==> config.mk <==
export PLATFORM = asap7
export DESIGN_NAME = matrix_keypad_scanner
export DESIGN_NICKNAME = d
export VERILOG_FILES = /design/src/rtl/matrix_keypad_scanner_pkg.sv /design/src/rtl/matrix_keypad_scanner_event_fifo.sv /design/src/rtl/matrix_keypad_scanner.sv
export SDC_FILE = /design/constraint.sdc
export NUM_CORES = 1
export LEC_CHECK = 0
export BUFFER_PORTS_ARGS = -buffer_cell BUFx2_ASAP7_75t_R
export CAP_MARGIN = 25
export CORE_UTILIZATION = 26
export CORNER = BC
export CTS_CLUSTER_DIAMETER = 50
export DETAILED_ROUTE_END_ITERATION = 10
export GPL_ROUTABILITY_DRIVEN = 1
export PLACE_DENSITY = 0.47
export SYNTH_ARGS = -nofsm -noshare
export SYNTH_HDL_FRONTEND = slang
export SYNTH_HIERARCHICAL = 1
export SYNTH_MINIMUM_KEEP_SIZE = 0
export SYNTH_SLANG_ARGS = --single-unit
==> constraint.sdc <==
# times in ps, capacitances in fF
create_clock -name clk -period 260 [get_ports clk]
set_input_delay 13 -clock clk [delete_from_list [all_inputs] [get_ports clk]]
set_output_delay 13 -clock clk [all_outputs]
set_load 2 [all_outputs]
==> src/rtl/matrix_keypad_scanner_pkg.sv <==
// Shared helpers for the keypad scanner: width calculation used to size
// counters, indices and the packed {release, code} event word.
package matrix_keypad_scanner_pkg;

    function automatic int clog2(input int value);
        int result;
        int rem;
        result = 0;
        rem = value - 1;
        while (rem > 0) begin
            result = result + 1;
            rem = rem >> 1;
        end
        return result;
    endfunction

    // Never returns zero so degenerate parameter values still give legal vectors.
    function automatic int width_of(input int value);
        return (clog2(value) < 1) ? 1 : clog2(value);
    endfunction

endpackage

==> src/rtl/matrix_keypad_scanner_event_fifo.sv <==
// Synchronous event FIFO; the head word is presented combinationally and
// a push into a full queue is accepted only when a pop frees a slot.
module matrix_keypad_scanner_event_fifo
    import matrix_keypad_scanner_pkg::*;
#(
    parameter int WIDTH = 5,
    parameter int DEPTH = 8
) (
    input  logic             clk,
    input  logic             rst_ni,
    input  logic             push_i,
    input  logic [WIDTH-1:0] push_data_i,
    input  logic             pop_i,
    output logic [WIDTH-1:0] head_o,
    output logic             full_o,
    output logic             empty_o
);
    localparam int AW = width_of(DEPTH);

    logic [WIDTH-1:0] mem_q [DEPTH];
    logic [AW:0]      wr_q, wr_d, rd_q, rd_d;
    logic [AW:0]      count;
    logic             do_push, do_pop;

    assign count   = wr_q - rd_q;
    assign full_o  = (count == (AW+1)'(DEPTH));
    assign empty_o = (wr_q == rd_q);
    assign do_pop  = pop_i && !empty_o;
    assign do_push = push_i && (!full_o || do_pop);
    assign head_o  = mem_q[rd_q[AW-1:0]];

    always_comb begin
        wr_d = wr_q;
        rd_d = rd_q;
        if (do_push) wr_d = wr_q + 1'b1;
        if (do_pop)  rd_d = rd_q + 1'b1;
    end

    always_ff @(posedge clk) begin
        if (do_push) mem_q[wr_q[AW-1:0]] <= push_data_i;
    end

    always_ff @(posedge clk or negedge rst_ni) begin
        if (!rst_ni) begin
            wr_q <= '0;
            rd_q <= '0;
        end else begin
            wr_q <= wr_d;
            rd_q <= rd_d;
        end
    end

endmodule

==> src/rtl/matrix_keypad_scanner.sv <==
// ROWS x COLS keypad scanner: column drive, per-key debounce and a
// press/release event queue with valid/ready handshake.
module matrix_keypad_scanner
    import matrix_keypad_scanner_pkg::*;
#(
    parameter int ROWS           = 4,
    parameter int COLS           = 4,
    parameter int SCAN_DIV       = 50000,
    parameter int DEBOUNCE_SCANS = 4,
    parameter int FIFO_DEPTH     = 8,
    parameter int REPORT_RELEASE = 1,
    localparam int KEY_W         = width_of(ROWS*COLS)
) (
    input  logic                 clk,
    input  logic                 reset,
    input  logic                 enable,
    input  logic [ROWS-1:0]      row_n,
    output logic [COLS-1:0]      col_n,
    output logic                 evt_valid,
    input  logic                 evt_ready,
    output logic [KEY_W-1:0]     evt_code,
    output logic                 evt_release,
    output logic [ROWS*COLS-1:0] keys_down,
    output logic                 overflow,
    input  logic                 clear_overflow
);
    localparam int NKEYS = ROWS * COLS;
    localparam int EVT_W = KEY_W + 1;
    localparam int PRE_W = width_of(SCAN_DIV);
    localparam int COL_W = width_of(COLS);
    localparam int CNT_W = width_of(DEBOUNCE_SCANS);
    localparam int ROW_W = width_of(ROWS);

    logic [ROWS-1:0]  row_meta_q, row_sync_q;
    logic [PRE_W-1:0] presc_q, presc_d;
    logic [COL_W-1:0] col_q, col_d;
    logic             sample;
    logic [NKEYS-1:0] keys_q, flip;
    logic [CNT_W-1:0] cnt_q [NKEYS];
    logic [ROWS-1:0]  pend_q, pend_d, pend_rel_q, pend_rel_d;
    logic [ROWS-1:0]  new_bits, new_rel, take;
    logic [ROW_W-1:0] take_row;
    logic [COL_W-1:0] pend_col_q, pend_col_d;
    logic             push_req, drop;
    logic [EVT_W-1:0] push_data, head;
    logic             fifo_full, fifo_empty;
    logic             overflow_q, overflow_d;

    always_ff @(posedge clk or negedge reset) begin
        if (!reset) begin
            row_meta_q <= '1;
            row_sync_q <= '1;
        end else begin
            row_meta_q <= row_n;
            row_sync_q <= row_meta_q;
        end
    end

    assign sample = enable && (presc_q == PRE_W'(SCAN_DIV - 1));

    // Disabling parks the prescaler at 0 so a re-enable starts a full dwell.
    always_comb begin
        presc_d = presc_q;
        col_d   = col_q;
        if (!enable) begin
            presc_d = '0;
        end else if (sample) begin
            presc_d = '0;
            col_d   = (col_q == COL_W'(COLS - 1)) ? '0 : col_q + 1'b1;
        end else begin
            presc_d = presc_q + 1'b1;
        end
    end

    // Columns float high while disabled and while reset is held.
    assign col_n = (enable && reset) ? ~(COLS'(1) << col_q) : '1;

    generate
        for (genvar gi = 0; gi < NKEYS; gi++) begin : g_key
            localparam int KC = gi / ROWS;
            localparam int KR = gi % ROWS;
            logic hit, s;
            assign hit      = sample && (col_q == COL_W'(KC));
            assign s        = ~row_sync_q[KR];
            assign flip[gi] = hit && (s != keys_q[gi]) &&
                              (cnt_q[gi] == CNT_W'(DEBOUNCE_SCANS - 1));
            always_ff @(posedge clk or negedge reset) begin
                if (!reset) begin
                    cnt_q[gi]  <= '0;
                    keys_q[gi] <= 1'b0;
                end else if (hit) begin
                    if (s == keys_q[gi]) begin
                        cnt_q[gi] <= '0;
                    end else if (flip[gi]) begin
                        cnt_q[gi]  <= '0;
                        keys_q[gi] <= ~keys_q[gi];
                    end else begin
                        cnt_q[gi] <= cnt_q[gi] + 1'b1;
                    end
                end
            end
        end

        // Only the sampled column can flip, so OR-ing across columns picks it out.
        for (genvar gi = 0; gi < ROWS; gi++) begin : g_row
            logic [COLS-1:0] ev_col, rel_col;
            for (genvar gj = 0; gj < COLS; gj++) begin : g_col
                assign ev_col[gj]  = flip[gj*ROWS+gi] &&
                                     ((REPORT_RELEASE != 0) || !keys_q[gj*ROWS+gi]);
                assign rel_col[gj] = flip[gj*ROWS+gi] && keys_q[gj*ROWS+gi];
            end
            assign new_bits[gi] = |ev_col;
            assign new_rel[gi]  = |rel_col;
        end
    endgenerate

    always_comb begin
        take     = '0;
        take_row = '0;
        for (int r = ROWS - 1; r >= 0; r--) begin
            if (pend_q[r]) begin
                take     = ROWS'(1) << r;
                take_row = ROW_W'(r);
            end
        end
    end

    assign push_req  = enable && (|pend_q);
    assign push_data = {|(pend_rel_q & take),
                        KEY_W'(pend_col_q) * KEY_W'(ROWS) + KEY_W'(take_row)};

    always_comb begin
        pend_d     = pend_q;
        pend_rel_d = pend_rel_q;
        pend_col_d = pend_col_q;
        if (enable) begin
            pend_d     = (pend_q & ~take) | new_bits;
            pend_rel_d = (pend_rel_q & ~new_bits) | (new_rel & new_bits);
            if (sample) pend_col_d = col_q;
        end
    end

    assign drop       = push_req && fifo_full && !evt_ready;
    assign overflow_d = (overflow_q && !clear_overflow) || drop;

    always_ff @(posedge clk or negedge reset) begin
        if (!reset) begin
            presc_q    <= '0;
            col_q      <= '0;
            pend_q     <= '0;
            pend_rel_q <= '0;
            pend_col_q <= '0;
            overflow_q <= 1'b0;
        end else begin
            presc_q    <= presc_d;
            col_q      <= col_d;
            pend_q     <= pend_d;
            pend_rel_q <= pend_rel_d;
            pend_col_q <= pend_col_d;
            overflow_q <= overflow_d;
        end
    end

    matrix_keypad_scanner_event_fifo #(
        .WIDTH (EVT_W),
        .DEPTH (FIFO_DEPTH)
    ) u_fifo (
        .clk         (clk),
        .rst_ni      (reset),
        .push_i      (push_req),
        .push_data_i (push_data),
        .pop_i       (evt_ready),
        .head_o      (head),
        .full_o      (fifo_full),
        .empty_o     (fifo_empty)
    );

    assign evt_valid   = !fifo_empty;
    assign evt_code    = fifo_empty ? '0 : head[KEY_W-1:0];
    assign evt_release = fifo_empty ? 1'b0 : head[EVT_W-1];
    assign keys_down   = keys_q;
    assign overflow    = overflow_q;

endmodule

==> asap7_excerpts/config.mk <==
# From asap7/config.mk (excerpt)
# A value set with ?= is a default, which the design's own settings replace.
export DONT_USE_CELLS          = *x1p*_ASAP7* *xp*_ASAP7*
export DONT_USE_CELLS          += SDF* ICG*
export IO_PLACER_H             ?= M4
export IO_PLACER_V             ?= M5
export PLACE_DENSITY ?= 0.60
export MIN_ROUTING_LAYER       ?= M2
export MIN_CLK_ROUTING_LAYER   ?= M4
export MAX_ROUTING_LAYER       ?= M7
==> asap7_excerpts/tech.lef <==
# From asap7/lef/asap7_tech_1x_201209.lef (excerpt)
LAYER M2
  TYPE ROUTING ;
  DIRECTION HORIZONTAL ;
  WIDTH 0.018 ;
  PITCH 0.045 0.036 ;
END M2
LAYER M3
  TYPE ROUTING ;
  DIRECTION VERTICAL ;
  PITCH 0.036 ;
  WIDTH 0.018 ;
END M3
LAYER M4
  TYPE ROUTING ;
  DIRECTION HORIZONTAL ;
  PITCH 0.048 ;
  WIDTH 0.024 ;
END M4
LAYER M5
  TYPE ROUTING ;
  DIRECTION VERTICAL ;
  PITCH 0.048 ;
  WIDTH 0.024 ;
END M5
LAYER M6
  TYPE ROUTING ;
  DIRECTION HORIZONTAL ;
  PITCH 0.064 ;
  WIDTH 0.032 ;
END M6
LAYER M7
  TYPE ROUTING ;
  DIRECTION VERTICAL ;
  PITCH 0.064 ;
  WIDTH 0.032 ;
  TYPE ROUTING ;
  DIRECTION VERTICAL ;
END M7
# From asap7/lef/asap7sc7p5t_28_R_1x_220121a.lef (excerpt)
SITE asap7sc7p5t
  CLASS CORE ;
  SIZE 0.054 BY 0.270 ;
END asap7sc7p5t
==> asap7_excerpts/setRC.tcl <==
# From asap7/setRC.tcl (excerpt)
# kohm/um and fF/um, for estimates until the routed wires are extracted.
set_layer_rc -layer M2 -resistance 4.62311E-02 -capacitance 1.84542E-01
set_layer_rc -layer M3 -resistance 3.63251E-02 -capacitance 1.53955E-01
set_layer_rc -layer M4 -resistance 2.03083E-02 -capacitance 1.89434E-01
set_layer_rc -layer M5 -resistance 1.93005E-02 -capacitance 1.71593E-01
set_layer_rc -layer M6 -resistance 1.18619E-02 -capacitance 1.76146E-01
set_layer_rc -layer M7 -resistance 1.25311E-02 -capacitance 1.47030E-01
set_wire_rc -signal -resistance 3.23151E-02 -capacitance 1.73323E-01
set_wire_rc -clock -resistance 5.13971E-02 -capacitance 1.44549E-01
==> asap7_excerpts/cells.lib <==
/* Parts of the Liberty data used for synthesis and timing (excerpt, values as in the source). It
   holds, for a selection of cell families, the type with the most instances after synthesis (run
   1). It also covers part of the worst setup path after layout (run 1). Delay tables are given for
   some arcs of that path, cut to the rows and columns near its slews and loads. Where several
   tables fit an arc's edges, the slowest sets its delay; tables that set no delay on this path are
   left out. Further tables are examples, with their first few index points only. Units and nominal
   conditions, the same in each file, are given once. Everything else is left out. */
/* asap7/lib/NLDM/asap7sc7p5t_AO_RVT_FF_nldm_211120.lib.gz */
library (asap7sc7p5t_AO_RVT_FF_nldm_211120) {
  delay_model : table_lookup;
  capacitive_load_unit (1,ff);
  leakage_power_unit : "1pW";
  time_unit : "1ps";
  voltage_unit : "1V";
  input_threshold_pct_fall : 50;
  input_threshold_pct_rise : 50;
  nom_temperature : 0;
  nom_voltage : 0.77;
  output_threshold_pct_fall : 50;
  output_threshold_pct_rise : 50;
  slew_lower_threshold_pct_fall : 10;
  slew_lower_threshold_pct_rise : 10;
  slew_upper_threshold_pct_fall : 90;
  slew_upper_threshold_pct_rise : 90;
  operating_conditions (PVT_0P77V_0C) {
    process : 1;
    temperature : 0;
    voltage : 0.77;
  }
  cell (AO21x1_ASAP7_75t_R) {
    area : 0.08748;
    leakage_power () {
      value : 82.0151;
    }
    pin (Y) {
      direction : output;
      function : "(A1 * A2) + (B)";
    }
    pin (A1) {
      direction : input;
      capacitance : 0.620008;
    }
    pin (A2) {
      direction : input;
      capacitance : 0.634173;
    }
    pin (B) {
      direction : input;
      capacitance : 0.634463;
    }
  }
}
/* asap7/lib/NLDM/asap7sc7p5t_INVBUF_RVT_FF_nldm_220122.lib.gz */
library (asap7sc7p5t_INVBUF_RVT_FF_nldm_211120) {
  lu_table_template (delay_template_7x7_x1) {
    variable_1 : input_net_transition;
    variable_2 : total_output_net_capacitance;
  }
  power_lut_template (power_template_7x7_x1) {
    variable_1 : input_transition_time;
    variable_2 : total_output_net_capacitance;
  }
  cell (BUFx6f_ASAP7_75t_R) {
    area : 0.1458;
    pin (Y) {
      direction : output;
      function : "A";
      timing () {
        related_pin : "A";
        timing_sense : positive_unate;
        timing_type : combinational;
        cell_rise (delay_template_7x7_x1) {
          index_1 ("40, 80");
          index_2 ("5.76, 11.52, 23.04");
          values ( \
            "20.5212, 23.5191, 28.9429", \
            "25.1298, 28.2278, 33.6601" \
          );
        }
      }
    }
    pin (A) {
      direction : input;
      capacitance : 1.33316;
    }
  }
  cell (INVx1_ASAP7_75t_R) {
    area : 0.04374;
    leakage_power () {
      value : 32.6162;
    }
    pin (Y) {
      direction : output;
      function : "!A";
      internal_power () {
        related_pin : "A";
        rise_power (power_template_7x7_x1) {
          index_1 ("5, 10");
          index_2 ("0.72, 1.44");
          values ( \
            "0.156114, 0.160783", \
            "0.150311, 0.153121" \
          );
        }
      }
    }
    pin (A) {
      direction : input;
      capacitance : 0.683716;
    }
  }
}
/* asap7/lib/NLDM/asap7sc7p5t_OA_RVT_FF_nldm_211120.lib.gz */
library (asap7sc7p5t_OA_RVT_FF_nldm_211120) {
  lu_table_template (delay_template_7x7_x1) {
    variable_1 : input_net_transition;
    variable_2 : total_output_net_capacitance;
  }
  cell (OA21x2_ASAP7_75t_R) {
    area : 0.10206;
    pin (Y) {
      direction : output;
      function : "(A1 * B) + (A2 * B)";
      timing () {
        related_pin : "B";
        timing_sense : positive_unate;
        timing_type : combinational;
        when : "(A1 * A2)";
        cell_fall (delay_template_7x7_x1) {
          index_1 ("5, 10, 20");
          index_2 ("1.44, 2.88, 5.76");
          values ( \
            "12.4677, 14.5516, 18.2006", \
            "14.1352, 16.1933, 19.8461", \
            "17.1927, 19.2881, 22.9558" \
          );
        }
      }
    }
    pin (A1) {
      direction : input;
      capacitance : 0.618357;
    }
    pin (A2) {
      direction : input;
      capacitance : 0.64849;
    }
    pin (B) {
      direction : input;
      capacitance : 0.636321;
    }
  }
}
/* asap7/lib/NLDM/asap7sc7p5t_SIMPLE_RVT_FF_nldm_211120.lib.gz */
library (asap7sc7p5t_SIMPLE_RVT_FF_nldm_250407) {
  lu_table_template (delay_template_7x7) {
    variable_1 : input_net_transition;
    variable_2 : total_output_net_capacitance;
  }
  cell (AND2x2_ASAP7_75t_R) {
    area : 0.08748;
    pin (Y) {
      direction : output;
      function : "(A * B)";
      timing () {
        related_pin : "B";
        timing_sense : positive_unate;
        timing_type : combinational;
        cell_fall (delay_template_7x7) {
          index_1 ("5, 10");
          index_2 ("1.44, 2.88");
          values ( \
            "13.9294, 16.1726", \
            "15.5715, 17.8149" \
          );
        }
      }
    }
    pin (A) {
      direction : input;
      capacitance : 0.565527;
    }
    pin (B) {
      direction : input;
      capacitance : 0.577011;
    }
  }
  cell (AND3x1_ASAP7_75t_R) {
    area : 0.08748;
    cell_leakage_power : 64.4823;
    leakage_power () {
      value : 64.4823;
    }
    pin (Y) {
      direction : output;
      function : "(A * B * C)";
    }
    pin (A) {
      direction : input;
      capacitance : 0.653322;
    }
    pin (B) {
      direction : input;
      capacitance : 0.612447;
    }
    pin (C) {
      direction : input;
      capacitance : 0.645417;
    }
  }
  cell (NAND2x1_ASAP7_75t_R) {
    area : 0.08748;
    cell_leakage_power : 73.0228;
    leakage_power () {
      value : 73.0228;
    }
    pin (Y) {
      direction : output;
      function : "(!A) + (!B)";
      timing () {
        related_pin : "B";
        timing_sense : negative_unate;
        timing_type : combinational;
        cell_fall (delay_template_7x7) {
          index_1 ("20, 40");
          index_2 ("0.72, 1.44");
          values ( \
            "7.52647, 9.95867", \
            "9.01385, 12.2779" \
          );
        }
      }
    }
    pin (A) {
      direction : input;
      capacitance : 1.07898;
    }
    pin (B) {
      direction : input;
      capacitance : 1.08055;
    }
  }
  cell (OR3x1_ASAP7_75t_R) {
    area : 0.08748;
    pin (Y) {
      direction : output;
      function : "(A) + (B) + (C)";
      timing () {
        related_pin : "C";
        timing_sense : positive_unate;
        timing_type : combinational;
        cell_fall (delay_template_7x7) {
          index_1 ("5, 10");
          index_2 ("0.72, 1.44");
          values ( \
            "19.7481, 22.3152", \
            "20.6325, 23.1986" \
          );
        }
      }
    }
    pin (A) {
      direction : input;
      capacitance : 0.653695;
    }
    pin (B) {
      direction : input;
      capacitance : 0.613187;
    }
    pin (C) {
      direction : input;
      capacitance : 0.646268;
    }
  }
}
/* asap7/lib/NLDM/asap7sc7p5t_SEQ_RVT_FF_nldm_220123.lib */
library (asap7sc7p5t_SEQ_RVT_FF_nldm_220123) {
  lu_table_template (delay_template_7x7) {
    variable_1 : input_net_transition;
    variable_2 : total_output_net_capacitance;
  }
  power_lut_template (passive_power_template_7x1) {
    variable_1 : input_transition_time;
  }
  cell (DFFASRHQNx1_ASAP7_75t_R) {
    area : 0.37908;
    leakage_power () {
      value : 190.671;
    }
    pin (QN) {
      direction : output;
      function : "IQN";
      timing () {
        related_pin : "CLK";
        timing_sense : non_unate;
        timing_type : rising_edge;
        cell_rise (delay_template_7x7) {
          index_1 ("10, 20");
          index_2 ("2.88, 5.76");
          values ( \
            "47.8334, 57.5094", \
            "50.5411, 60.2201" \
          );
        }
      }
    }
    pin (CLK) {
      direction : input;
      capacitance : 0.503152;
      internal_power () {
        when : "(!D * !RESETN * !SETN * !QN)";
        rise_power (passive_power_template_7x1) {
          index_1 ("5, 10");
          values ( \
            "0.3345, 0.32966" \
          );
        }
      }
    }
    pin (D) {
      direction : input;
      capacitance : 0.623429;
    }
    pin (RESETN) {
      direction : input;
      capacitance : 0.802909;
    }
    pin (SETN) {
      direction : input;
      capacitance : 1.16446;
    }
    ff (IQN,IQNN) {
      clear : "!SETN";
      clocked_on : "CLK";
      next_state : "!D";
      preset : "!RESETN";
    }
  }
}
After elaboration in Yosys (flattened, before gate mapping). Memory sizes are Yosys's and may differ from the RTL's. Index checks and enable logic that the tools add are counted.

Register bits after elaboration: 93. Bits in latches: 0. Bits in writable memories: 40. ROM bits: 0. Input bits: 9. Output and inout bits: 27. Logic and storage cells: 307. Memories kept: 1.

Memories: u_fifo.mem_q (depth 8, width 5, read ports 1, clocked after memory_dff 0, write ports 1, RTL line matrix_keypad_scanner_event_fifo.sv:20) `logic [WIDTH-1:0] mem_q [DEPTH];`.

$add $sub $neg: 22. Multiply operators: 0. Div/mod/pow operators: 0. Magnitude comparators: 0. Equality and inequality tests: 54. Shift operators: 1. Muxes and demuxes: 48. Bitwise logic cells: 45. Reduce and logical (&&, ||, !) cells: 94.

Operator list (count): $mux W2 (37); $logic_and A1 B1 Y1 (60); $reduce_and A3 Y1 (16); $reduce_or A4 Y1 (10); $eq A2 B2 Y1 const B (18); $not A1 Y1 (36); $add A2 B1 Y2 const B (17); $mux W16 (2); $mux W4 (6); $add A16 B1 Y16 const B (1); $and A4 B4 Y4 (4); $eq A1 B1 Y1 (16); $eq A16 B16 Y1 const B (1); $ne A1 B1 Y1 (16); $not A4 Y4 (3); $add A4 B1 Y4 const B (2); $or A4 B4 Y4 (2); $add A4 B2 Y4 (1); $eq A4 B4 Y1 (1); $eq A4 B4 Y1 const B (1); $logic_not A1 Y1 (4); $shl A1 B2 Y4 const A (1); $sub A4 B4 Y4 (1); $mux W1 (3); other kinds (4) (5).

Depth between registers and ports, before layout. Gate-level depths: netlist (run 1).

Depth after elaboration: 9. Mapped depth: 8. Gate-level depth less buffers: 6.

By module. Netlist (run 1), hierarchy kept.

By module, submodules not included: matrix_keypad_scanner (instances 1, cells each 431, area an instance 64.108 µm², seq. area each 32.222 µm²); matrix_keypad_scanner_event_fifo (instances 1, cells each 301, area an instance 38.783 µm², seq. area each 14.697 µm²).

Worst setup path after synthesis (run 1). OpenSTA, ideal clock, no wires.

Kind: reg2reg. Start: register presc_q[0]. End: register presc_q[15]. Setup time: 14.5 ps. Arrival: 235.5 ps. Data required time: 245.5 ps. Path slack: 10.0 ps. Cell stages (with the launch flop): 7. Path buffers: 0. Period minus slack after synthesis: 250.0 ps. Cells stage by stage: DFFASRHQNx1 > OR4x2 > OR5x1 > OR5x1 > OR4x2 > XNOR2x1 > AND2x4.

Word-level cells in the longest chain between the ends: 4. Elaborated cells on any way between the ends: 5. Those cells by class: add/sub: 1; eq/ne: 1; mux: 2; reduce/logical: 1.

Ends and longest elaborated chain: start: declaration (RTL line matrix_keypad_scanner.sv:35) `logic [PRE_W-1:0] presc_q, presc_d;`; start signal: assignment (RTL line matrix_keypad_scanner.sv:155) `presc_q <= presc_d;`; branches (longest 2 deep; another with $add A16 B1 Y16); $mux W16 (*) (RTL line matrix_keypad_scanner.sv:67) `end else if (sample) begin`; $mux W16 (*) (RTL line matrix_keypad_scanner.sv:65) `if (!enable) begin`; net presc_d[15] (RTL line matrix_keypad_scanner.sv:35).

Mark *: on every way through the listed nets, which the timed path passes. A chain may end at the register's enable or synchronous reset.

Final worst setup path (run 1).
Start: register u_fifo.rd_q[0]. End: output port evt_code[1].

Word-level cells in the longest chain between the ends: 2. Elaborated cells on any way between the ends: 3. Those cells by class: eq/ne: 1; mux: 1; memory: 1.

Ends and longest elaborated chain: start: declaration (RTL line matrix_keypad_scanner_event_fifo.sv:21) `logic [AW:0] wr_q, wr_d, rd_q, rd_d;`; start signal: assignment (RTL line matrix_keypad_scanner_event_fifo.sv:49) `rd_q <= rd_d;`; $mem_v2 Z8 W5; net head[1] (RTL line matrix_keypad_scanner.sv:45) `logic [EVT_W-1:0] push_data, head;`; $mux W4 (RTL line matrix_keypad_scanner.sv:179) `assign evt_code = fifo_empty ? '0 : head[KEY_W-1:0];`; end: declaration (RTL line matrix_keypad_scanner.sv:21) `output logic [KEY_W-1:0] evt_code,`.

The timed path passes the listed nets, and every way through them passes these cells.

Cells and area after synthesis (run 1), for the excerpt's cell types.
Instances and area: INVx1 (count 130, area 5.686 µm²); DFFASRHQNx1 (count 93, area 35.254 µm²); AND3x1 (count 51, area 4.461 µm²); AO21x1 (count 50, area 4.374 µm²); NAND2x1 (count 42, area 3.674 µm²); OR3x1 (count 27, area 2.362 µm²); OA21x2 (count 18, area 1.837 µm²); AND2x2 (count 14, area 1.225 µm²); BUFx6f (count 6, area 0.875 µm²); other types (30) (count 301, area 43.142 µm²); all cells (count 732, area 102.891 µm²).

Slew, load and delay along the final worst setup path (run 1). Loads are pin plus wire capacitance. Wire resistance can move a delay away from a plain table lookup.

Kind: reg2out. Clock arrival at the launching flip-flop: 62.2 ps.

Arcs: DFFASRHQNx1 (arc CLK -> QN, edges rise -> rise, wire delay to the input 0.0 ps, input slew 11.0 ps, fanout 4, output load 4.89 fF, cell delay 54.4 ps); BUFx6f (arc A -> Y, edges rise -> rise, wire delay to the input 0.9 ps, input slew 40.9 ps, fanout 11, output load 13.08 fF, cell delay 23.0 ps); NAND2x1 (arc B -> Y, edges rise -> fall, wire delay to the input 3.2 ps, input slew 20.8 ps, fanout 1, output load 0.61 fF, cell delay 7.2 ps); OA211x2 (arc C -> Y, edges fall -> fall, wire delay to the input 0.1 ps, input slew 8.9 ps, fanout 1, output load 0.98 fF, cell delay 27.4 ps); OR3x1 (arc C -> Y, edges fall -> fall, wire delay to the input 0.1 ps, input slew 9.9 ps, fanout 1, output load 0.72 fF, cell delay 20.6 ps); OA21x2 (arc B -> Y, edges fall -> fall, wire delay to the input 0.1 ps, input slew 8.9 ps, fanout 1, output load 0.65 fF, cell delay 12.6 ps); AND2x2 (arc B -> Y, edges fall -> fall, wire delay to the input 0.0 ps, input slew 6.2 ps, fanout 1, output load 0.77 fF, cell delay 13.2 ps); BUFx2 (arc A -> Y, edges fall -> fall, wire delay to the input 0.1 ps, input slew 5.6 ps, fanout 1, output load 2.20 fF, cell delay 14.7 ps).

Arrival: 240.0 ps. Data required time: 247.0 ps. Path slack: 7.0 ps.

==> results of run 1 <==
-- power groups by stage --
stage	sequential (W)	combinational [W]	clock [W]
detailed placement	0.000806	0.000751	0
floorplan	0.000788	0.000689	0
global placement	0.000807	0.000751	0
CTS	0.000784	0.000801	0.000827
global route	0.000787	0.000875	0.000854
finish	0.000783	0.000835	0.000814
-- flip-flops by register name, summed over array words and instances (netlist names) --
name,cells
cnt_q,32
col_q,2
keys_down,16
overflow,1
pend_col_q,2
pend_q,4
pend_rel_q,4
presc_q,16
row_meta_q,4
row_sync_q,4
u_fifo/mem_q,40
u_fifo/rd_q,4
u_fifo/wr_q,4
-- through the flow --
stage / setup slack (ps) / cell area [µm²] / std cells / hold WS [ps]
floorplan: 9.96 / 107 / 823 / -12.8
global placement: 9.68 / 114 / 1008 / 14.1
detailed placement: 8.85 / 114 / 1008 / 14.1
CTS: 0.756 / 122 / 1077 / 1.29
global route: -4.04 / 122 / 1083 / 3.77
finish: 7.02 / 122 / 1083 / 7.60
-- worst max-delay path: cells and delay by family, from the launching register on --
kind / cells / cell delay, ps
buf+inv: 2 / 38
compound gates: 2 / 40
simple gates: 3 / 41
flops: 1 / 54
-- routing by layer --
layer  global-route usage  vias to the layer above
M1                      -                     2753
M2                  0.132                     3961
M3                 0.0971                      196
M4                 0.0158                       28
M5                 0.0155                        0
M6                      0                        0
M7                      0                        -
-- synthesized netlist by cell type (15+ instances only) --
cell type    number  share of area
INVx1           130          0.055
DFFASRHQNx1      93           0.34
AND3x1           51          0.043
AO21x1           50          0.043
NAND2x1          42          0.036
DFFHQNx1         40           0.11
AND4x1           39          0.039
XNOR2x2          35          0.055
OR3x1            27          0.023
AO21x2           22          0.022
BUFx2            21          0.015
OA21x2           18          0.018
OA211x2          17          0.019
OAI21x1          16          0.018
AOI21x1          15          0.017
-- repair_timing --
action / CTS / global route
gates resized for setup: 6 / 9
setup buffers: 5 / 4
hold buffers: 33 / 1
pin swaps: 1 / 4
hold endpoints to repair: 118 / 4
cloned: 0 / 1
setup endpoints to repair: 5 / 7
-- path summary, 6_finish.rpt --
path | to | depth (start not counted) | start | slack [ps]
worst max-delay path | evt_code[1] | 7 | u_fifo/rd_q[0] | 7
worst min-delay path | row_meta_q[3] | 6 | row_n[3] | 8
worst max register to register | pend_rel_q[3] | 8 | presc_q[2] | 9
worst min register to register | row_sync_q[1] | 1 | row_meta_q[1] | 32
max in group asynchronous | row_meta_q[2] | 5 | reset | 195
min in group asynchronous | cnt_q[27] | 5 | reset | 9
-- cell type report --
cell class | count | area [µm²]
tie cells | 93 | 4.07
inverters | 130 | 5.74
fillers | 1814 | 268
well taps | 146 | 4.26
clock inverters | 6 | 0.496
flip-flops and latches | 133 | 46.9
clock buffers | 25 | 4.58
repair buffers | 116 | 9.43
multi-input cells | 434 | 46.9
-- kinds of logic after synthesis --
logic type      count (synthesis)  synth area share
compound gates                153             0.158
xor+xnor                       48            0.0751
buf+inv                       163            0.0877
flops                         133             0.456
other cells                     2          0.000850
simple gates                  233             0.222
==> impl_results.md, run 1 <==
* DR iter-0 viols at ~190
* P_sw at 0.000782 W
* # Max-Cap Violations at 0
* Pwr Density at 19,900 nW/µm²
* Clock network power share at 0.335
* Peak supply drop at 0.00635 V
* Wire per inst at 1.89 µm
* Post-layout min period at 253 ps
* Row cnt at 73
* Synth cell types at 39
* Full die area at 479 µm²
* H-tree levels at 4
* Clock Sink Count at 133
* FMAX at 3.95 GHz
* Final Power at 0.00243 W
* Wire length of the first global-routing pass at 3.22 mm
* Uppermost routed layer: M5
* Cells after Synth at about 730
* Antenna cells at 0
* 1st-pass router iterations at 4
* Core region area at 391 µm²
* # nets final at roughly 930
* Comb pwr share at 0.343
* Total CTS buffers at 17
* Die height at between 20 and 25 µm
* Syn-to-layout area delta at 18.9%
* Clk root buf: BUFx4
* Register bit total from synthesis at 133
* DR vias at 6,938
* Clock Latency Late Sink at 64 ps
* M3 Wirelength at 952 µm
* RSZ-0062 raised after global routing: yes
* Post-route clock period utilization at 0.973
* Sequential Power Share at 0.322
* Internal power at 0.00165 W
* Commonest non-fill, non-tap cells in the layout: INVx1, DFFASRHQNx1, TIEHIx1
* Post-synthesis sequential area ratio at 0.456
* DRC viols at 0
* Final setup fails at 0
* Final WL at between 2 and 2.5 mm
* Slowest stage cell, crit path: DFFASRHQNx1
* Crit path DAT at between 200 and 250 ps
* Share of post-route cells with drive strength above 1 at 0.306
* CTS tree: done
* Pins Over Slew Limit at 0
* I/O pins at 36
* CP required at between 200 and 250 ps
* Synth warn at 33
* Number of global-route vias before repair at 6,258
* Hold Vio Cnt, Final at 0
* Cell area after synthesis at 103 µm²
* Top_reg_cell synth: DFFASRHQNx1
* Vias per inst at 6.41
* Final TNS setup at 0 ps
* Least-Margin Pin Slew at 87.2 ps
* Port bufs at 35
* Largest net degree at the start of global routing at 64
* DRT M2 WL at 971 µm
* Setup CP Type: flip-flop to output pin
* GRT Resource Usage Total at 0.0529
* Sw Share at 0.322
* RD Place Congestion at 0.531
* CP Launch Type: flip-flop
* Total global routing overflow at 0
* Hold Path Class: primary input to flip-flop
* Clock skew at around 4.4 ps
* Initial core utilization at 0.263
* CTS clk-pin slew, worst paths at 12 ps
* Status: finished clean
* Hpwl dp at about 1.4 mm
* Synth async-reset ratio at 0.699
* Most common cell after layout, fill and taps aside: INVx1
* Die Wd at 21.9 µm
* CP max stage delay at between 50 and 60 ps
* Post-route ant nets at 0
* Leakage at between 70 and 80 nW
* Layout Utilization at 0.313
* Clock tree buffer depth at 2
* Crit-path cells: BUFx6f > NAND2x1 > OA211x2 > OR3x1 > OA21x2 > AND2x2 > BUFx2
* Crit. End Element: output pin
* Routed wl M4 at 89 µm
* Worst-path fanout max at 11
* Synthesized area per cell at 0.141 µm²
* Relative slew margins at 0.728
(Power assumes the default switching activity.)
==> run 2, diff against run 1 <==
==> constraint.sdc (replaced) <==
# times in ps, capacitances in fF
create_clock -name clk -period 260 [get_ports clk]
set_input_delay 13 -clock clk [delete_from_list [all_inputs] [get_ports clk]]
set_output_delay 13 -clock clk [all_outputs]
set_load 10 [all_outputs]
==> impl_results.md, run 2 (same netlist as run 1, synthesis figures left out) <==
* Hold Path Origin: enable
* Row cnt at 73 (unchanged)
* Clock skew at 3.79 ps (-0.625 ps)
* Number of fill cells at 1,816 (+0.11%)
* CP Launch Point: u_fifo/rd_q[0]
* Status: finished clean
* Peak supply drop at 0.0103 V (+62%)
* CP most frequent cell: BUFx6f
* Wire length of the first global-routing pass at 3.27 mm (+1.6%)
* Stages on the worst setup path at 8 (+1)
* Total global routing overflow at 0 (unchanged)
* Worst reg2reg startpoint: presc_q[2]
* Slowest stage cell, crit path: DFFASRHQNx1
* CP max stage delay at 43 ps (-12 ps)
* Wire per inst at 1.92 µm (+1.5%)
* Crit path DAT at 240 ps (about the same)
* GRT Resource Usage Total at 0.0533 (+0.000424)
* Final WL at 2.09 mm (+1.7%)
* CP required at 247 ps (about the same)
* Fin area at 123 µm² (+0.72%)
* Post-layout min period at 253 ps (-0.374 ps)
* Clock Sink Count at 133 (unchanged)
* Die height at 21.9 µm (unchanged)
* Total CTS buffers at 17 (unchanged)
* Relative slew margins at 0.584 (-0.144)
* Min Hold Slack at 8.88 ps (+1.28 ps)
* Worst-path fanout max at 6 (-5)
* Least-Margin Pin Slew at 133 ps (+46.0 ps)
* Syn-to-layout area delta at 19.8%
* M2 usage at 0.132 (+0.000465)
* RSZ-0062 raised after global routing: yes
* Most common cell after layout, fill and taps aside: INVx1
* Sequential Power Share at 0.295 (-0.027)
* R2r worst-path depth at 8 (unchanged)
* # Max-Cap Violations at 0 (unchanged)
* CP delay by family, top: buffers and inverters
* Clk root buf: BUFx4
* Hold Path Class: primary input to flip-flop
* Sw Share at 0.344 (+0.0225)
* Fin cells at 1,085 (+0.18%)
* RD Place Congestion at 0.529 (-0.23%)
* Comb pwr share at 0.389 (+0.046)
* Share of post-route cells with drive strength above 1 at 0.308 (+0.00148)
* M3 GRT Util at 0.101 (+0.00367)
* Setup CP Type: flip-flop to output pin
* I/O pins at 36 (unchanged)
* GRT busiest layer: M2
* Pins Over Slew Limit at 0 (unchanged)
* Number of global-route vias before repair at 6,353 (+1.5%)
* Placed insts at 1,008 (unchanged)
* Commonest non-fill, non-tap cells in the layout: INVx1, DFFASRHQNx1, TIEHIx1
* DR vias at 6,962 (+0.35%)
* Crit. End Element: output pin
* P_sw at 0.000908 W (+16%)
* Final setup fails at 0 (unchanged)
* Area after DPL at 114 µm² (+0.10%)
* Clock network power share at 0.316 (-0.019)
* Post-route ant nets at 0 (unchanged)
* Pwr Density at 21,400 nW/µm² (+7.6%)
* Crit-path cells: BUFx3 > BUFx6f > NAND2x1 > OA211x2 > OR3x1 > OA21x2 > AND2x2 > BUFx6f
* Post-route clock period utilization at 0.972 (-0.00144)
* DR iter-0 viols at 180 (-4.8%)
* Clock Latency Late Sink at 63 ps (about the same)
* Final Power at 0.00264 W (+8.4%)
* Core region area at 391 µm² (unchanged)
* FMAX at 3.96 GHz (+0.15%)
* Antenna cells at 0 (unchanged)
* DRC viols at 0 (unchanged)
* Hold Path Depth at 5 (-1)
* CP Launch Type: flip-flop
* Clock tree buffer depth at 2 (unchanged)
* Hpwl dp at 1.43 mm (-0.39%)
* Leakage at 73.6 nW (+1.1%)
* Full die area at 479 µm² (unchanged)
* Vias per inst at 6.42 (+0.16%)
* H-tree levels at 4 (unchanged)
* Die Wd at 21.9 µm (unchanged)
* Internal power at 0.00173 W (+4.8%)
* Hold Vio Cnt, Final at 0 (unchanged)
* 1st-pass router iterations at 3 (-1)
* M4 GRT Util at 0.0156 (-0.000242)
* Largest net degree at the start of global routing at 64 (unchanged)
* Max reg flops at 40 (unchanged)
* Port bufs at 35 (unchanged)
* Initial core utilization at 0.263 (unchanged)
* Worst path bufs/invs at 3 (+1)
* # nets final at 935 (+0.11%)
* CTS clk-pin slew, worst paths at 12 ps (about the same)
* CTS tree: done
## run 2: tightest hold or removal path, stage by stage
cell and delay, ps:
BUFx2 10, BUFx2 13, BUFx2 12, BUFx3 21
OAI21x1 8
## run 2: final cells by class
cell class              instances  area, µm²  area share
repair buffers                117       10.2      0.0827
flip-flops and latches        133       46.9       0.381
multi-input cells             434       46.9       0.380
inverters                     130       5.72      0.0464
clock buffers                  26       4.75      0.0386
clock inverters                 6      0.467     0.00379
well taps                     146       4.26      0.0345
tie cells                      93       4.07      0.0330
## run 2: layer usage
| layer | routed length (µm) | part of all wire |
|---|---|---|
| M7 | 0 | 0 |
| M6 | 0 | 0 |
| M5 | 28 | 0.013 |
| M4 | 100 | 0.048 |
| M3 | 986 | 0.47 |
| M2 | 969 | 0.46 |
## run 2: power by group through the flow
| stage | sequential [W] | clock [W] | combinational (W) |
|---|---|---|---|
| floorplan | 0.000788 | 0 | 0.000796 |
| global route | 0.000782 | 0.000874 | 0.00106 |
| CTS | 0.000780 | 0.000848 | 0.000972 |
| detailed placement | 0.000810 | 0 | 0.000860 |
| global placement | 0.000810 | 0 | 0.000861 |
| finish | 0.000778 | 0.000834 | 0.00102 |
## run 2: per-stage QoR
stage	setup TNS [ps]	worst slack [ps]	util
after global routing	-2.51	-1.80	0.315
after floorplan	0	9.96	-
final	0	7.40	0.315
after global placement	0	9.67	0.291
after CTS	0	0.0553	0.313
after detailed placement	0	8.55	0.291
## run 2: path summary, 6_finish.rpt
| kind | slack, ps | to |
|---|---|---|
| max | 7 | evt_code[2] |
| min | 9 | pend_q[0] |
| max reg2reg | 10 | pend_rel_q[3] |
| min reg2reg | 31 | row_sync_q[3] |
| max in group asynchronous | 191 | row_sync_q[1] |
| min in group asynchronous | 9 | cnt_q[18] |
## run 2: what timing repair did
item | in CTS | in global routing
pin swaps | 1 | 3
hold buffers | 32 | 1
endpoints found under the setup margin | 6 | 7
setup buffers | 6 | 2
gates cloned | 2 | 2
endpoints found under the hold margin | 118 | 2
resized for setup | 12 | 15
==> run 3, diff against run 2 <==
- PLACE_DENSITY: 0.47 -> 0.48
==> impl_results.md, run 3 (same netlist as run 1, synthesis figures left out) <==
* Max reg flops at 40 (unchanged)
* Status: finished clean
* Initial core utilization at 0.263 (unchanged)
* # nets final at 935 (unchanged)
* RSZ-0062 raised after global routing: yes
* Total CTS buffers at 17 (unchanged)
* Pins Over Slew Limit at 0 (unchanged)
* CP required at 247 ps (about the same)
* Final setup fails at 0 (unchanged)
* Post-layout min period at 257 ps (+3.93 ps)
* Most common cell after layout, fill and taps aside: INVx1
* Clock Latency Late Sink at 63 ps (about the same)
* Least-Margin Pin Slew at 186 ps (+53.0 ps)
* Clock Sink Count at 133 (unchanged)
* DR iter-0 viols at 211 (+17%)
* I/O pins at 36 (unchanged)
* CTS tree: done
* Placed insts at 1,009 (+0.099%)
* Setup CP Type: flip-flop to output pin
* # Max-Cap Violations at 0 (unchanged)
* GRT Resource Usage Total at 0.0524 (-0.000872)
* Pwr Density at 22,300 nW/µm² (+4.0%)
* Fin area at 124 µm² (+0.80%)
* Hold Path Class: primary input to asynchronous set/reset pin
* Core region area at 391 µm² (unchanged)
* CP max stage delay at 50 ps (+8 ps)
* Peak supply drop at 0.0132 V (+28%)
* Clk root buf: BUFx4
* Final Power at 0.00276 W (+4.9%)
* Syn-to-layout area delta at 20.7%
* Crit-path cells: BUFx3 > BUFx4f > OA211x2 > OR3x1 > OA21x2 > AND2x2 > BUFx6f
* Port bufs at 35 (unchanged)
* Number of fill cells at 1,805 (-0.61%)
* Worst-path fanout max at 11 (+5)
* Share of post-route cells with drive strength above 1 at 0.309 (+0.00106)
* Wire per inst at 1.89 µm (-1.8%)
* Commonest non-fill, non-tap cells in the layout: INVx1, DFFASRHQNx1, TIEHIx1
* Fin cells at 1,085 (unchanged)
* Final WL at 2.05 mm (-1.8%)
* Clock skew at 4.06 ps (+0.273 ps)
* Min Hold Slack at 2.52 ps (-6.36 ps)
* FMAX at 3.90 GHz (-1.5%)
* R2r worst-path depth at 7 (-1)
* Number of global-route vias before repair at 6,197 (-2.5%)
* CP Launch Type: flip-flop
* H-tree levels at 4 (unchanged)
* CP Launch Point: u_fifo/rd_q[0]
* Wire length of the first global-routing pass at 3.18 mm (-2.7%)
* Worst R2R End: cnt_q[23]
* Die height at 21.9 µm (unchanged)
* Total global routing overflow at 0 (unchanged)
* Post-route clock period utilization at 0.987 (+0.0151)
* Flop2flop setup slack at 13 ps (+3 ps)
* DR vias at 7,021 (+0.85%)
* CTS clk-pin slew, worst paths at 12 ps (about the same)
* RD Place Congestion at 0.542 (+2.4%)
* DRC viols at 0 (unchanged)
* 1st-pass router iterations at 4 (+1)
* Crit path DAT at 244 ps (+4 ps)
* Leakage at 75.0 nW (+1.9%)
* Row cnt at 73 (unchanged)
* Die Wd at 21.9 µm (unchanged)
* Slowest stage cell, crit path: DFFASRHQNx1
* Area after DPL at 114 µm² (about the same)
* Crit. End Element: output pin
* Relative slew margins at 0.418 (-0.166)
* Hold Vio Cnt, Final at 0 (unchanged)
* Antenna cells at 0 (unchanged)
* Vias per inst at 6.47 (+0.85%)
* Worst reg2reg startpoint: presc_q[11]
* Post-route ant nets at 0 (unchanged)
* Hpwl dp at 1.43 mm (+0.27%)
* Clock tree buffer depth at 2 (unchanged)
* Full die area at 479 µm² (unchanged)
* Largest net degree at the start of global routing at 75 (+17%)
## run 3: metrics by stage
stage	util	setup TNS, ps	setup slack [ps]
final	0.318	0	3.46
after global routing	0.318	-29.4	-7.09
after CTS	0.314	0	0.250
after detailed placement	0.291	0	15.9
after global placement	0.291	0	17.4
after floorplan	-	0	9.96
## run 3: power breakdown
| group | switching, W | leakage [nW] | total [W] | internal, W |
|---|---|---|---|---|
| Sequential | 0.0000546 | 16.6 | 0.000780 | 0.000725 |
| Clock | 0.000321 | 5.21 | 0.000891 | 0.000570 |
| Combinational | 0.000539 | 53.1 | 0.00109 | 0.000554 |
| Total | 0.000915 | 75.0 | 0.00276 | 0.00185 |
## run 3: how the worst max path moves through the flow
stage | end | slack [ps] | cells after the start
final | evt_code[3] | 3 | 7
after global routing | evt_code[1] | -7 | 8
after CTS | evt_code[2] | 0.2 | 7
after detailed placement | cnt_q[13] | 16 | 8
after global placement | cnt_q[13] | 17 | 8
after floorplan | presc_q[15] | 10 | 6
## run 3: cell type report
| class | count | area [µm²] | area share |
|---|---|---|---|
| Sequential cell | 133 | 46.9 | 0.378 |
| Tap cell | 146 | 4.26 | 0.0343 |
| Timing Repair Buffer | 117 | 10.5 | 0.0844 |
| Tie cell | 93 | 4.07 | 0.0327 |
| Clock buffer | 28 | 5.32 | 0.0428 |
| Inverter | 130 | 5.74 | 0.0462 |
| Clock inverter | 4 | 0.335 | 0.00270 |
| Multi-Input combinational cell | 434 | 47.1 | 0.379 |
## run 3: per-layer routing
metal	track usage	routed length (µm)	vias up
M7	0	0	-
M6	0	0	0
M5	0.0145	34	0
M4	0.0166	108	27
M3	0.0952	954	247
M2	0.132	949	3993
M1	-	-	2754
## run 3: worst max-delay path, delay by kind of cell (launching register included)
kind	cells	cell delay [ps]
buffers and inverters	3	56
AO/OA/AOI/OAI	2	37
AND/OR/NAND/NOR	2	35
flip-flops	1	50
## run 3: repair_timing
action | CTS | global route
gates cloned | 0 | 2
hold endpoints to repair | 80 | 0
pin swaps | 1 | 15
hold buffers | 35 | 0
resized for setup | 16 | 24
setup buffers | 4 | 3
endpoints found under the setup margin | 5 | 5
